==> src/rtl/ll_list_builder.sv <==
// Writer end of the linked-list path: chains incoming element pointers through a
// single next-table write port and hands the finished list head to the traverser.
module ll_list_builder #(
  parameter int n     = 16,
  parameter int Width = $clog2(n)
) (
  input  logic             clk,
  input  logic             rst,
  input  logic [Width-1:0] in_ptr,
  input  logic             in_last,
  input  logic             in_vld,
  output logic             in_rdy,
  output logic             wr_en,
  output logic [Width-1:0] wr_addr,
  output logic [Width-1:0] wr_data,
  output logic [Width-1:0] head,
  output logic [Width:0]   head_len,
  output logic             head_vld,
  input  logic             head_rdy,
  output logic             err_null
);

  typedef enum logic [1:0] {
    S_IDLE  = 2'd0,
    S_BUILD = 2'd1,
    S_TERM  = 2'd2,
    S_EMIT  = 2'd3
  } state_t;

  localparam logic [Width:0] LenMax = (Width+1)'(n);
  localparam logic [Width:0] LenOne = (Width+1)'(1);

  state_t           r_state;
  state_t           w_state_next;
  logic [Width-1:0] r_head;
  logic [Width-1:0] r_tail;
  logic [Width:0]   r_len;
  logic [Width-1:0] r_head_out;
  logic [Width:0]   r_head_len;
  logic             r_wr_en;
  logic [Width-1:0] r_wr_addr;
  logic [Width-1:0] r_wr_data;
  logic             r_err_null;
  logic             w_xfer;
  logic             w_null;

  assign w_xfer = in_vld & in_rdy;
  assign w_null = (in_ptr == '0);

  always_ff @(posedge clk) begin
    if (rst) r_state <= S_IDLE;
    else     r_state <= w_state_next;
  end

  always_comb begin
    w_state_next = r_state;
    case (r_state)
      S_IDLE:  if (w_xfer && !w_null && in_last) w_state_next = S_TERM;
               else if (w_xfer && !w_null)     w_state_next = S_BUILD;
      S_BUILD: if (w_xfer && in_last)          w_state_next = S_TERM;
      S_TERM:                                  w_state_next = S_EMIT;
      S_EMIT:  if (head_rdy)                   w_state_next = S_IDLE;
      default:                                 w_state_next = S_IDLE;
    endcase
  end

  always_comb begin
    in_rdy   = (r_state == S_IDLE) || (r_state == S_BUILD);
    head_vld = (r_state == S_EMIT);
  end

  // The head snapshot is taken in TERM so head/head_len survive the next list's build.
  always_ff @(posedge clk) begin
    if (rst) begin
      r_head     <= '0;
      r_tail     <= '0;
      r_len      <= '0;
      r_head_out <= '0;
      r_head_len <= '0;
      r_wr_en    <= 1'b0;
      r_wr_addr  <= '0;
      r_wr_data  <= '0;
      r_err_null <= 1'b0;
    end else begin
      r_wr_en    <= 1'b0;
      r_err_null <= w_xfer & w_null;
      case (r_state)
        S_IDLE: begin
          if (w_xfer && !w_null) begin
            r_head <= in_ptr;
            r_tail <= in_ptr;
            r_len  <= LenOne;
          end
        end
        S_BUILD: begin
          if (w_xfer && !w_null) begin
            r_wr_en   <= 1'b1;
            r_wr_addr <= r_tail;
            r_wr_data <= in_ptr;
            r_tail    <= in_ptr;
            if (r_len < LenMax) r_len <= r_len + LenOne;
          end
        end
        S_TERM: begin
          r_wr_en    <= 1'b1;
          r_wr_addr  <= r_tail;
          r_wr_data  <= '0;
          r_head_out <= r_head;
          r_head_len <= r_len;
        end
        default: ;
      endcase
    end
  end

  assign wr_en    = r_wr_en;
  assign wr_addr  = r_wr_addr;
  assign wr_data  = r_wr_data;
  assign head     = r_head_out;
  assign head_len = r_head_len;
  assign err_null = r_err_null;

endmodule

==> config.mk <==
export PLATFORM = asap7
export DESIGN_NAME = ll_list_builder
export DESIGN_NICKNAME = d
export VERILOG_FILES = /design/src/rtl/ll_list_builder.sv
export SDC_FILE = /design/constraint.sdc
export NUM_CORES = 1
export LEC_CHECK = 0
export BUFFER_PORTS_ARGS = -buffer_cell BUFx4_ASAP7_75t_R
export CORE_MARGIN = 1.5
export CORE_UTILIZATION = 55
export CORNER = TC
export CTS_CLUSTER_DIAMETER = 30
export DETAILED_ROUTE_END_ITERATION = 10
export GPL_ROUTABILITY_DRIVEN = 1
export PLACE_DENSITY_LB_ADDON = 0.12
export SYNTH_ARGS = -nofsm -noshare
export SYNTH_HDL_FRONTEND = slang
export SYNTH_SLANG_ARGS = --single-unit
==> constraint.sdc <==
# times in ps, capacitances in fF
create_clock -name clk -period 270 [get_ports clk]
set_input_delay 13.5 -clock clk [delete_from_list [all_inputs] [get_ports clk]]
set_output_delay 13.5 -clock clk [all_outputs]
set_load 5 [all_outputs]
=== After elaboration in Yosys (flattened, before gate mapping) ===
Index checks and enable logic that the tools add are counted.

* Add/subtract/negate cells: 1
* Magnitude comparators: 1
* Equality and inequality tests: 9
* Mux-type cells: 15
* Bitwise logic cells: 2
* Reduce and logical (&&, ||, !) cells: 15

{| class="wikitable"
|+ Operator list
! kind !! number
|-
| $pmux W4 S2 || 2
|-
| $mux W5 || 3
|-
| $pmux W5 S2 || 1
|-
| $mux W2 || 4
|-
| $mux W4 || 2
|-
| $pmux W2 S4 || 1
|-
| $ne A2 B2 Y1 const B || 3
|-
| $reduce_and A2 Y1 || 3
|-
| $add A5 B1 Y5 const B || 1
|-
| $lt A5 B5 Y1 const B || 1
|-
| $eq A2 B2 Y1 const B || 2
|-
| $logic_not A4 Y1 || 1
|-
| $ne A2 B1 Y1 const B || 2
|-
| $reduce_and A4 Y1 || 1
|-
| $reduce_bool A2 Y1 || 2
|-
| $logic_and A1 B1 Y1 || 3
|-
| $ne A3 B3 Y1 const B || 1
|-
| $reduce_and A3 Y1 || 1
|-
| $and A1 B1 Y1 || 2
|-
| $eq A2 B1 Y1 const B || 1
|-
| $logic_not A2 Y1 || 1
|-
| $pmux W1 S2 || 1
|-
| $reduce_or A2 Y1 || 1
|-
| $logic_not A1 Y1 || 1
|-
| 2 further kinds || 2
|}

* Flip-flop bits (word level): 34
* Logic and storage cells: 53

=== Longest topological paths before layout ===
* Depth in word-level cells: 7
* Mapped depth: 5
* Depth with buffers taken out: 4

=== Worst setup path before layout ===
Ideal clock, no wire load.

* Path type: reg2reg
* Start: reg r_state[1]
* End: reg r_head_out[1], in the netlist head[1]
* Setup time: 20.2 ps
* Arrival: 227.6 ps
* Data required time: 249.8 ps
* Setup slack: 22.1 ps
* Cell stages (with the launch flop): 6
* Buffers on the path: 1
* Clock period less this slack: 247.9 ps
* Cells stage by stage: DFFHQNx1 -> INVx1 -> AND2x2 -> BUFx3 -> NAND2x1 -> OA211x2

* Cells in the longest elaborated chain, start to end: 1

{| class="wikitable"
|+ Ends and longest elaborated chain
! item !! line !! RTL
|-
| start, declared || 33 || <nowiki>state_t r_state;</nowiki>
|-
| start signal, assigned || 52 || <nowiki>else r_state <= w_state_next;</nowiki>
|-
| $eq A2 B2 Y1 || 87 || <nowiki>case (r_state)</nowiki>
|-
| end signal, assigned || 108 || <nowiki>r_head_out <= r_head;</nowiki>
|-
| end, declared || 38 || <nowiki>logic [Width-1:0] r_head_out;</nowiki>
|}

Every way passes these cells.
A chain may end at the register's enable or synchronous reset.

=== Final worst setup path ===
* Start: reg r_state[1]
* End: reg r_wr_addr[1], in the netlist wr_addr[1]

* Cells in the longest elaborated chain, start to end: 6
* Elaborated cells on any way between the ends: 10
* Those cells by class: eq/ne: 3; mux: 1; bitwise: 1; reduce/logical: 5

{| class="wikitable"
|+ Ends and longest elaborated chain
! item !! line !! RTL
|-
| $eq A2 B1 Y1 / $logic_not A2 Y1 (equally long branches) || 68, 87 ||
|-
| $logic_or A1 B1 Y1 || 68 || <nowiki>in_rdy = (r_state == S_IDLE) || (r_state == S_BUILD);</nowiki>
|-
| $and A1 B1 Y1 || 47 || <nowiki>assign w_xfer = in_vld & in_rdy;</nowiki>
|-
| $logic_and A1 B1 Y1 || 96 || <nowiki>if (w_xfer && !w_null) begin</nowiki>
|-
| $ne A2 B2 Y1 (no line) || -- ||
|-
| $reduce_and A2 Y1 (no line) || -- ||
|-
| end signal, assigned || 98 || <nowiki>r_wr_addr <= r_tail;</nowiki>
|-
| end signal, assigned || 106 || <nowiki>r_wr_addr <= r_tail;</nowiki>
|-
| end, declared || 41 || <nowiki>logic [Width-1:0] r_wr_addr;</nowiki>
|}

Parallel ways exist; a longest one is shown, timed or not.

==> summary.txt <==
Combinational Power Share - 0.234
Post-DR wirelength/cell - 1.58 um
Worst-case reg-to-reg path depth - 4
DR WL M4 - 37 um
RD Place Congestion - 0.489
Startpoint types - register
Final wirelength - 412 um
Maxcap violations - 0
WS Path Type - reg2reg
Total die area - 87.3 sq um
Max Fanout on Critical Path - 12
Slew HR - 0.744
RR Endpoint - wr_addr[1]
Synth Cell Area - 22.1 sq um
M3 WL - 207 um
Final core occ - 0.698
Via count - 1674
Ports - 30
Die X - 9.34 um
WP data arrival - 290 ps
IO Port Bufs - 29
Commonest cells after routing, fill and taps aside - 34 x DFFHQNx1, 32 x INVx1, 29 x BUFx4
Clk_skew - 5.30 ps
Worst path slowest cell - DFFHQNx1
Clk root buf - BUFx2
Final Max Tran Viols - 0
Static leakage - 25.5 nW
Total CTS buffers - 5
CP Capture Type - register
Core area - 39.2 sq um
Clock Tree Buf Depth - 2
Int Pwr - 0.246 mW
Place WS - 37.8 ps
WL M2 - 151 um
Switching portion of total power - 0.283
Fmax - 4170 MHz
DP Cell Count - 246
Bufs and invs on worst path - 0
Design Power - 0.343 mW
Cells after synthesis - 175
DP HPWL - 310 um
Pwr/cell area - 12500 nW/um^2
Share of cells above drive strength 1 - 0.400
Post-CTS Setup Bufs - 0
#FFs+latches synth - 34
Die extent in y - 9.34 um
Tot GR Track Use - 0.0595
GR Overflow Total - 0
Later-pin clock latency in the skew report - 52 ps
CP startpoint - r_state[1]
Syn Area/Cell - 0.126 sq um
Setup Total Neg Slack - 0 ps
Reg-to-reg startpoint - r_state[1]
Peak VDD IR - 4.10 mV
Fin crit period - 240 ps
Total stage count of the critical path - 4
TritonCTS clock tree - done
Final setup fails - 0
Status - finished clean
Drt pass-1 iters - 4
Hold Crit Class - in2reg
Flop2flop setup slack - 30 ps
Antenna Diode Count - 0
Worst Path Required - 320 ps
Part of the power in registers - 0.493
Sw Pwr - 0.0972 mW
H-tree depth - 2
Worst-margin pin slew - 81.9 ps
PnR worst setup slack - 30.2 ps
Worst setup path endpoint - wr_addr[1]
Sequential share of the synthesized area - 0.448
Reg clk slew, reported paths - 33 ps
Critical path's top delay family - simple AND/OR/NAND/NOR gates
Area Overhead vs Synth - 23.7%
Layout Cells excl Fill - 261
Clk sink count - 34
Final hold vios - 0
Clk pwr share - 0.273
Synthesis Warnings - 1
1st-iter DRT viols - 38
Worst-path cell chain - AND2x2 > AND3x2 > NOR2x1 > OA211x2
First-pass GRT wire length - 688 um
Syn Nets - 184
Tcrit/Tclk final - 0.888
Row cnt - 23
Remaining DRCs - 0
Commonest non-fill, non-tap cell in the layout - DFFHQNx1
Vias in the first global route - 1545
Count of cell types in the netlist - 22
RSZ-0062 raised after global routing - no
Initial Util - 0.564
Slowest stage delay, CP - 78 ps
Final #Nets - 223
Pin count of the biggest net entering global routing - 19
ANT nets after route - 0
Routed vias/inst - 6.41
cells by family (layout without fill, tap and decap cells):
group	count (synthesis)	after routing	synth area share
buf+inv	42	82	0.101
simple gates	52	52	0.215
flops	34	34	0.448
compound gates	47	47	0.236
synth_stat cells:
cell type  number  area, sq um
INVx4           1       0.0875
NOR2x1          3        0.262
BUFx2           6        0.437
AOI21x1         5        0.583
AND5x1          1        0.117
AO32x1          4        0.467
NAND3x1         1        0.160
OAI21x1         4        0.467
AND3x1          9        0.787
DFFHQNx1       34         9.91
BUFx3           2        0.175
OA211x2        25         2.92
NAND2x1        13         1.14
OR3x1          14         1.22
AND3x2          1        0.102
INVx1          32         1.40
AND2x4          1        0.146
OR4x2           1        0.117
OR2x2           1       0.0875
BUFx6f          1        0.146
AND2x2          7        0.612
AO21x1          9        0.787
power groups by stage:
stage | Combinational (mW) | Sequential, mW | Clock, mW
after global routing | 0.0838 | 0.170 | 0.0990
after detailed placement | 0.0786 | 0.176 | 0
after CTS | 0.0804 | 0.169 | 0.0948
after floorplan | 0.0586 | 0.175 | 0
final | 0.0802 | 0.169 | 0.0936
after global placement | 0.0776 | 0.176 | 0
registers in the layout, indices dropped and copies added (netlist names):
| register | flops |
|---|---|
| wr_data | 4 |
| r_head | 4 |
| head_len | 5 |
| r_len | 5 |
| r_state | 2 |
| r_tail | 4 |
| wr_en | 1 |
| err_null | 1 |
| head | 4 |
| wr_addr | 4 |
worst register-to-register path: stages, from the launching register on:
cell and delay [ps]:
DFFHQNx1 78, AND2x2 47, AND3x2 44, NOR2x1 27, OA211x2 43
how the worst min path moves through the flow:
stage | cells past startpoint | from | endpoint | slack, ps
after floorplan | 1 | in_ptr[0] | r_tail[0] | 33
after global placement | 2 | rst | wr_data[0] | 41
after detailed placement | 2 | rst | wr_data[2] | 41
after CTS | 2 | in_ptr[0] | r_head[0] | 0.4
after global routing | 3 | head_rdy | r_state[0] | 2
final | 3 | head_rdy | r_state[1] | 5
per-stage QoR:
| stage | hold slack, ps | cell area, sq um |
|---|---|---|
| after CTS | 0.406 | 27.3 |
| after detailed placement | 41.1 | 26.1 |
| after floorplan | 32.9 | 22.1 |
| after global routing | 2.45 | 27.4 |
| after global placement | 41.3 | 26.1 |
| final | 4.80 | 27.4 |
final cells by class:
class                   instances  area, sq um
fillers                       202         11.9
clock buffers                   8        0.758
flip-flops and latches         34         9.91
inverters                      33         1.49
repair buffers                 41         3.91
well taps                      46         1.34
multi-input cells              99         9.97
per-layer routing:
layer	track usage	part of all wire	vias up
M1	-	-	670
M2	0.123	0.37	879
M3	0.121	0.50	98
M4	0.0265	0.090	27
M5	0.0188	0.036	0
M6	0	0	0
M7	0	0	-
timing repair:
action / CTS / global route
hold endpoints to repair: 10 / 2
resized for setup: 0 / 0
hold buffers: 6 / 1
Note: power is estimated with default switching activity, not from simulation.
